### src/rtl/header_checker_mc.sv
// header_checker_mc
//   Multi-channel package header checker placed after the per-channel ADC
//   package decoders. Each channel compares the received event number and
//   spill number of every package against its expected values, counts
//   packages and erroneous packages, and keeps a sticky error flag. The first
//   failing package of the spill (lowest channel index on ties) is captured
//   for slow-control readout. live_rising clears all per-spill state.
//
// Ports
//   clk, rst          : clock, synchronous active-high reset
//   live_rising       : spill start pulse
//   exp_spillno       : expected spill number (shared by all channels)
//   get_package[c]    : package-valid strobe for channel c
//   pkg_evtno/spillno : flat per-channel header fields
//   evtno_err/spillno_err : result of the last package per channel
//   err_sticky        : any error on the channel this spill
//   in_counter        : packages per channel this spill (wrapping)
//   err_count         : erroneous packages per channel (saturating)
//   first_err_*       : capture of the first failing package of the spill

// One channel of the checker. e_now/s_now are this cycle's raw comparison
// results (gated by get) so the top can run the first-error priority encoder
// without an extra register stage.
module header_checker_lane #(
  parameter int EVTNO_W     = 16,
  parameter int SPILLNO_W   = 10,
  parameter int CNT_W       = 16,
  parameter int ERRCNT_W    = 8,
  parameter int EVTNO_START = 1,
  parameter int RESYNC      = 0
) (
  input  logic                 clk,
  input  logic                 rst,
  input  logic                 clr,
  input  logic                 get,
  input  logic [EVTNO_W-1:0]   pkg_evtno,
  input  logic [SPILLNO_W-1:0] pkg_spillno,
  input  logic [SPILLNO_W-1:0] exp_spillno,
  output logic                 evtno_err,
  output logic                 spillno_err,
  output logic                 err_sticky,
  output logic [CNT_W-1:0]     in_counter,
  output logic [ERRCNT_W-1:0]  err_count,
  output logic                 e_now,
  output logic                 s_now
);
  localparam logic [EVTNO_W-1:0] START = EVTNO_W'(EVTNO_START);

  logic [EVTNO_W-1:0]  exp_q, exp_cur;
  logic [CNT_W-1:0]    cnt_b;
  logic [ERRCNT_W-1:0] errc_b;
  logic                st_b, ee_b, se_b;

  // A spill start in the same cycle as a package makes that package the
  // first of the new spill: the "base" values below are the already-cleared
  // state, and the package is applied on top of them.
  always_comb begin
    exp_cur = clr ? START : exp_q;
    e_now   = get && (pkg_evtno != exp_cur);
    s_now   = get && (pkg_spillno != exp_spillno);
    cnt_b   = clr ? '0 : in_counter;
    errc_b  = clr ? '0 : err_count;
    st_b    = clr ? 1'b0 : err_sticky;
    ee_b    = clr ? 1'b0 : evtno_err;
    se_b    = clr ? 1'b0 : spillno_err;
  end

  always_ff @(posedge clk) begin
    if (rst) begin
      evtno_err   <= 1'b0;
      spillno_err <= 1'b0;
      err_sticky  <= 1'b0;
      in_counter  <= '0;
      err_count   <= '0;
      exp_q       <= START;
    end else if (get) begin
      evtno_err   <= e_now;
      spillno_err <= s_now;
      err_sticky  <= st_b | e_now | s_now;
      in_counter  <= cnt_b + CNT_W'(1);
      err_count   <= ((e_now | s_now) && (errc_b != '1)) ? errc_b + ERRCNT_W'(1) : errc_b;
      exp_q       <= (RESYNC != 0 && e_now) ? pkg_evtno + EVTNO_W'(1)
                                            : exp_cur + EVTNO_W'(1);
    end else begin
      evtno_err   <= ee_b;
      spillno_err <= se_b;
      err_sticky  <= st_b;
      in_counter  <= cnt_b;
      err_count   <= errc_b;
      exp_q       <= exp_cur;
    end
  end
endmodule

module header_checker_mc #(
  parameter int N_CH        = 4,
  parameter int EVTNO_W     = 16,
  parameter int SPILLNO_W   = 10,
  parameter int CNT_W       = 16,
  parameter int ERRCNT_W    = 8,
  parameter int EVTNO_START = 1,
  parameter int RESYNC      = 0,
  localparam int CH_W       = (N_CH > 1) ? $clog2(N_CH) : 1
) (
  input  logic                      clk,
  input  logic                      rst,
  input  logic                      live_rising,
  input  logic [SPILLNO_W-1:0]      exp_spillno,
  input  logic [N_CH-1:0]           get_package,
  input  logic [N_CH*EVTNO_W-1:0]   pkg_evtno,
  input  logic [N_CH*SPILLNO_W-1:0] pkg_spillno,
  output logic [N_CH-1:0]           evtno_err,
  output logic [N_CH-1:0]           spillno_err,
  output logic [N_CH-1:0]           err_sticky,
  output logic [N_CH*CNT_W-1:0]     in_counter,
  output logic [N_CH*ERRCNT_W-1:0]  err_count,
  output logic                      first_err_valid,
  output logic [CH_W-1:0]           first_err_ch,
  output logic [EVTNO_W-1:0]        first_err_evtno,
  output logic [1:0]                first_err_type
);
  logic [N_CH-1:0] e_now, s_now;

  for (genvar c = 0; c < N_CH; c++) begin : g_lane
    header_checker_lane #(
      .EVTNO_W(EVTNO_W), .SPILLNO_W(SPILLNO_W), .CNT_W(CNT_W),
      .ERRCNT_W(ERRCNT_W), .EVTNO_START(EVTNO_START), .RESYNC(RESYNC)
    ) u_lane (
      .clk         (clk),
      .rst         (rst),
      .clr         (live_rising),
      .get         (get_package[c]),
      .pkg_evtno   (pkg_evtno[c*EVTNO_W +: EVTNO_W]),
      .pkg_spillno (pkg_spillno[c*SPILLNO_W +: SPILLNO_W]),
      .exp_spillno (exp_spillno),
      .evtno_err   (evtno_err[c]),
      .spillno_err (spillno_err[c]),
      .err_sticky  (err_sticky[c]),
      .in_counter  (in_counter[c*CNT_W +: CNT_W]),
      .err_count   (err_count[c*ERRCNT_W +: ERRCNT_W]),
      .e_now       (e_now[c]),
      .s_now       (s_now[c])
    );
  end

  // Lowest-index erring channel this cycle. Outputs stay zero when no
  // channel errs, which lets the capture register load them unconditionally
  // while it is still open.
  logic               hit;
  logic [CH_W-1:0]    win_ch;
  logic [EVTNO_W-1:0] win_ev;
  logic [1:0]         win_ty;

  always_comb begin
    hit    = 1'b0;
    win_ch = '0;
    win_ev = '0;
    win_ty = '0;
    for (int c = 0; c < N_CH; c++) begin
      if (!hit && (e_now[c] || s_now[c])) begin
        hit    = 1'b1;
        win_ch = CH_W'(c);
        win_ev = pkg_evtno[c*EVTNO_W +: EVTNO_W];
        win_ty = {s_now[c], e_now[c]};
      end
    end
  end

  // Capture stays open until the first error; a spill start reopens it and
  // takes this cycle's packages as the first of the new spill.
  always_ff @(posedge clk) begin
    if (rst) begin
      first_err_valid <= 1'b0;
      first_err_ch    <= '0;
      first_err_evtno <= '0;
      first_err_type  <= '0;
    end else if (live_rising || !first_err_valid) begin
      first_err_valid <= hit;
      first_err_ch    <= win_ch;
      first_err_evtno <= win_ev;
      first_err_type  <= win_ty;
    end
  end
endmodule

### config.mk
export PLATFORM = asap7
export DESIGN_NAME = header_checker_mc
export DESIGN_NICKNAME = d
export VERILOG_FILES = /design/src/rtl/header_checker_mc.sv
export SDC_FILE = /design/constraint.sdc
export NUM_CORES = 1
export LEC_CHECK = 0
export BUFFER_PORTS_ARGS = -buffer_cell BUFx2_ASAP7_75t_R
export CORE_MARGIN = 3
export CORE_UTILIZATION = 45
export CORNER = TC
export CTS_BUF_LIST = BUFx4_ASAP7_75t_R
export DETAILED_ROUTE_END_ITERATION = 12
export PLACE_DENSITY_LB_ADDON = 0.25
export SYNTH_ARGS = -nofsm -noshare
export SYNTH_HDL_FRONTEND = slang
export SYNTH_HIERARCHICAL = 1
export SYNTH_MINIMUM_KEEP_SIZE = 0
export SYNTH_SLANG_ARGS = --single-unit
### constraint.sdc
# times in ps, capacitances in fF
create_clock -name clk -period 890 [get_ports clk]
set_input_delay 133.5 -clock clk [delete_from_list [all_inputs] [get_ports clk]]
set_output_delay 133.5 -clock clk [all_outputs]
set_load 2 [all_outputs]
==> out/metrics.yaml, run 1 <==
ys.flop_type: "DFFHQNx1"
r2r_cells: 11
grt-ovfl-total: 0
die_x_um: 25.8
core_um2: 383
syn_inst: 1470
crit_type: "input port to flop"
io_buffers: 249
status: "finished, final reports clean"
rsz0062_at_grt: "false"
netlist_top_cells_count: "258 x INVx1, 193 x DFFHQNx1, 106 x OR3x1"
cts_resized: 0
synth.distinct_cells: 35
crit_path_end_kind: "flop"
clk_latency_ps: 86
fin_crit_ps: 617
area_growth_pct: 11.6
p_per_area_nw_per_um2: 2480
route.m4.wl_um: 689
die-height_um: 25.8
netlist_top_cells_area: "DFFHQNx1 32%, XNOR2x2 8.0%, INVx1 6.4%"
cts_max_path_buffers: 2
cp_cell_sequence: "BUFx4, BUFx3, NOR2x1, AND2x2, OA211x2, OA22x2, AND5x1, OR2x2, INVx1, OR2x6, AND5x2, AO222x2, OA211x2"
postRouteAntennaNets: 0
num_antenna_cells: 0
routed_via_density: 7.39
hold_viol: 0
clock-sinks: 193
floorplan.initialDensity: 0.459
htreeDepth: 4
numCtsBuffers: 17
dr.pass1.iters: 4
crit_path_start: "live_rising"
async_reset_ff_frac: 0
num_vias: 13500
netlist_area_um2: 176
placed_cell_area_um2: 193
max_clock_freq_mhz: 1620
p_leak_nw: 179
holdCritStartpoint: "g_lane[2].u_lane/evtno_err"
synth_top_area_frac: 0.320
syn_avg_cell_area_um2: 0.120
fin_tns_setup_ps: 0
design_area_um2: 196
cp_data_required_time_ps: 959
setup_violations: 0
cp_num_buf_inv: 3
wl_mm: 4.75
drt_iter0_markers: 294
synth_top_cell_by_area: "DFFHQNx1"
max_stage_delay_ps: 92
syn_nets: 1591
fin_skew_ps: 6.32
nets: 1796
crit_fanout: 64
hpwl_mm: 3.80
row_count: 72
min_period_over_period: 0.694
grt_pass1_wl_mm: 6.98
grt_pass1_vias: 12200
grt_max_degree: 65
max_slew_margin: 0.343
hold_path_end: "g_lane[2].u_lane/evtno_err"
crit_path_start_kind: "input port"
wl_per_cell_um: 2.59
cts_setup_buffers: 0
cts_tree: "done"
report.final.slew_viol_count: 0
io_pins: 250
r2r-start: "g_lane[0].u_lane/exp_q[14]"
cpMostUsedCell: "OA211x2"
critPathArrivalTime_ps: 687
ys_seq_area_frac: 0.320
min_path_cells: 2
min_path_type: "flop to flop"
synth_most_common_cell: "INVx1"
reg2reg_to: "first_err_evtno[8]"
synth_warnings: 36
rrSetupSlack_ps: 411
ir_drop_uv: 847
place_congestion: 0.594
drt-m2-wl_mm: 1.73
ys_ff_latch: 193
drc_errors: 0
critPathSlowestCell: "BUFx3"
grt_use_total: 0.0843
hold_buffers: 0
die_area_um2: 664
maxCapViolCount: 0
clk_pin_slew_worst_paths_ps: 30
worst_slew_pin_slew_ps: 210
drive_above_1_share: 0.393
cts_root_buf: "BUFx4"
m3RoutedLength_mm: 2.02
crit_family: "simple AND/OR/NAND/NOR gates"
## worst max path at each step
stage | cells after the start | slack, ps | to
floorplan | 13 | 375 | first_err_evtno[14]
global route | 13 | 271 | first_err_evtno[13]
detailed placement | 13 | 196 | first_err_evtno[8]
global placement | 13 | 198 | first_err_evtno[8]
CTS | 13 | 292 | first_err_evtno[8]
finish | 13 | 273 | first_err_evtno[8]
## per-stage QoR
stage           util  hold slack [ps]  power, mW  instances  setup WS (ps)
2_1_floorplan      -             63.5      0.335       1470            375
3_3_place_gp   0.504             65.0      0.359       1800            198
3_5_place_dp   0.504             65.7      0.360       1800            196
4_1_cts        0.512             65.3      0.490       1832            292
5_1_grt        0.512             68.0      0.503       1832            271
6_report       0.512             65.2      0.488       1832            273
## worst reg2reg max path, stage delays in order, from the launching register on
cell,delay (ps)
DFFHQNx1,74
XNOR2x2,44
OR3x1,31
NAND2x1,13
AO32x1,25
AND5x1,42
OR2x2,29
INVx1,16
OR2x2,46
AOI21x1,70
AO222x2,50
OA211x2,26
## flip-flops by register name (all words and copies together) (netlist names)
register and cells:
first_err_type 2, g_lane.u_lane/in_counter 64, g_lane.u_lane/exp_q 64, first_err_valid 1
first_err_ch 2, first_err_evtno 16, g_lane.u_lane/evtno_err 4, g_lane.u_lane/err_sticky 4
g_lane.u_lane/err_count 32, g_lane.u_lane/spillno_err 4
## where the power goes
part,total (mW),internal [mW],switching [mW]
clock,0.139,0.0432,0.0959
combinational,0.0840,0.0405,0.0433
sequential,0.265,0.260,0.00479
## routing by layer
layer  vias up  share of wire  track usage
M1        5297              -            -
M2        7219           0.36        0.179
M7           -              0            0
M3         821           0.42        0.148
M4         179           0.14       0.0513
M6           6              0            0
M5          10          0.066       0.0391
## layout by cell type, fill, tap and decap left out, drive strengths merged, types with 28 or more instances in the layout
master,instances
INV,275
BUF,271
DFFHQN,193
OR3,106
XNOR2,104
AO21,86
AND3,85
NOR2,76
AND2,68
OA211,59
OA21,54
OR2,47
OAI21,44
NAND2,41
AOI21,33
AND4,28
XOR2,28
## cell type report
class	count	area, um2
flip-flops and latches	193	56.3
fillers	2070	187
inverters	262	11.6
clock inverters	14	1.33
well taps	144	4.20
repair buffers	253	18.6
clock buffers	18	1.84
multi-input cells	948	102
## kinds of logic (layout without fill, tap and decap cells)
kind of cell / after synthesis / count (layout) / share of synthesized area
DFF: 193 / 193 / 0.320
AOI/OAI and AO/OA: 314 / 314 / 0.197
xor gates and xnor gates: 132 / 132 / 0.122
buffers and inverters: 329 / 547 / 0.0972
and+or+nand+nor: 502 / 502 / 0.264
Power figures use the tool's default switching activity.
==> run 2: changes to the inputs <==
==> constraint.sdc (replaced) <==
# times in ps, capacitances in fF
create_clock -name clk -period 520 [get_ports clk]
set_input_delay 78 -clock clk [delete_from_list [all_inputs] [get_ports clk]]
set_output_delay 78 -clock clk [all_outputs]
set_load 2 [all_outputs]
==> run 2 against run 1 <==
Compared with the run above: cell area rose by 1.3%; clock power increased by 68%; setup slack lost 200 ps; clock skew increased by 0.88 ps; critical path depth decreased by 2; count of clock-buffer cells in the layout shrank 1; sequential cell count did not move; die area stayed put; critical path type is now flop to flop; largest power group unchanged.
==> out/metrics.yaml, run 2 (synthesis gave the netlist of run 1 again) <==
combPwrFrac: 0.177
crit_path_start: "g_lane[1].u_lane/exp_q[14]"
nFillCells: 2060
route.m4.wl_um: 717
setup_violations: 0
die_area_um2: 664
clk_pin_slew_worst_paths_ps: 31
r2r-start: "g_lane[1].u_lane/exp_q[14]"
core_um2: 383
final_common_cell: "INVx1"
report.final.slew_viol_count: 0
final_cell_mix: "258 x INVx1, 247 x BUFx2, 193 x DFFHQNx1"
grt_max_degree: 31
postRouteAntennaNets: 0
cts_setup_buffers: 0
critPathArrivalTime_ps: 520
grt_use_total: 0.0837
hold_buffers: 0
numCtsBuffers: 17
grt_pass1_vias: 12400
crit_type: "flop to flop"
grt.m2_usage: 0.176
p_per_area_nw_per_um2: 4190
clk_latency_ps: 83
r2r_cells: 11
nets: 1821
num_antenna_cells: 0
fin_tns_setup_ps: 0
io_pins: 250
num_vias: 13600
max_clock_freq_mhz: 2220
maxCapViolCount: 0
ir_drop_uv: 1700
clkPwrFrac: 0.279
p_sw_frac: 0.294
cts_root_buf: "BUFx4"
p_switching_uw: 245
rsz0062_at_grt: "false"
grt-ovfl-total: 0
m4_usage: 0.0543
dr.pass1.iters: 4
worst_slew_pin_slew_ps: 199
clock-sinks: 193
crit_path_end_kind: "flop"
wl_per_cell_um: 2.56
row_count: 72
drt-m2-wl_mm: 1.71
status: "finished, final reports clean"
cpMostUsedCell: "INVx1"
cp_cell_sequence: "XNOR2x2, OR3x1, NAND2x1, AO32x1, AND5x1, OR2x2, INVx1, INVx1, AND5x2, AO222x2, OA211x2"
routed_via_density: 7.34
io_buffers: 249
crit_fanout: 17
internal_power_uw: 588
min_path_type: "input port to flop"
seqPwrFrac: 0.544
fin_crit_ps: 451
cts_max_path_buffers: 2
crit_path_start_kind: "flop"
cts_tree: "done"
cts_resized: 0
drt_iter0_markers: 283
finalNonFillerCells: 1857
dp.cells: 1825
p_leak_nw: 183
hpwl_mm: 3.87
max_slew_margin: 0.378
die-height_um: 25.8
fin_skew_ps: 7.20
drc_errors: 0
floorplan.initialDensity: 0.459
m3RoutedLength_mm: 2.02
critPathSlowestCell: "DFFHQNx1"
reg_top3: "g_lane.u_lane/exp_q x64, g_lane.u_lane/in_counter x64, g_lane.u_lane/err_count x32"
hold_viol: 0
holdCritStartpoint: "rst"
gr-usage-m3: 0.147
grt.busiest_layer: "M2"
drive_above_1_share: 0.402
area_growth_pct: 13.0
min_path_cells: 2
die_x_um: 25.8
htreeDepth: 4
wl_mm: 4.76
cp_data_required_time_ps: 589
min_period_over_period: 0.867
max_stage_delay_ps: 78
grt_pass1_wl_mm: 7.04
place_congestion: 0.594
## run 2: worst max-delay path, delay by kind of cell, from the launching register on
kind                   cells  cell delay (ps)
AO/OA/AOI/OAI              3               93
XOR/XNOR                   1               44
buffers and inverters      2               37
flip-flops                 1               78
AND/OR/NAND/NOR            5              180
## run 2: power groups by stage
stage,combinational (mW),clock [mW],sequential (mW)
after CTS,0.149,0.236,0.453
after detailed placement,0.148,0,0.472
after global routing,0.155,0.248,0.453
after floorplan,0.103,0,0.470
after global placement,0.147,0,0.472
final,0.148,0.233,0.453
## run 2: stage by stage
step                utilization  setup WS (ps)  hold WS [ps]  power [mW]  area [um2]
floorplan                     -           60.3          63.5       0.574         176
global placement          0.511           8.23          65.3       0.619         196
detailed placement        0.511           7.77          65.8       0.620         196
CTS                       0.519           76.7          19.9       0.837         199
global route              0.519           60.9          18.6       0.857         199
finish                    0.519           69.0          24.6       0.833         199
## run 2: cell type report
cell class | instances | area, um2 | area share
Clock buffer | 17 | 1.74 | 0.00873
Clock inverter | 15 | 1.37 | 0.00689
Inverter | 262 | 11.6 | 0.0582
Multi-Input combinational cell | 948 | 102 | 0.516
Sequential cell | 193 | 56.3 | 0.283
Tap cell | 144 | 4.20 | 0.0211
Timing Repair Buffer | 278 | 21.1 | 0.106
## run 2: layer usage
| layer | up-vias | part of all wire |
|---|---|---|
| M7 | - | 0 |
| M6 | 4 | 0 |
| M5 | 8 | 0.065 |
| M4 | 173 | 0.15 |
| M3 | 851 | 0.42 |
| M2 | 7251 | 0.36 |
| M1 | 5349 | - |
## run 2: final timing paths
check / slack [ps] / end
setup reg to reg: 69 / first_err_evtno[8]
setup / recovery: 69 / first_err_evtno[8]
hold reg to reg: 65 / g_lane[0].u_lane/evtno_err
hold / removal: 25 / g_lane[1].u_lane/in_counter[0]
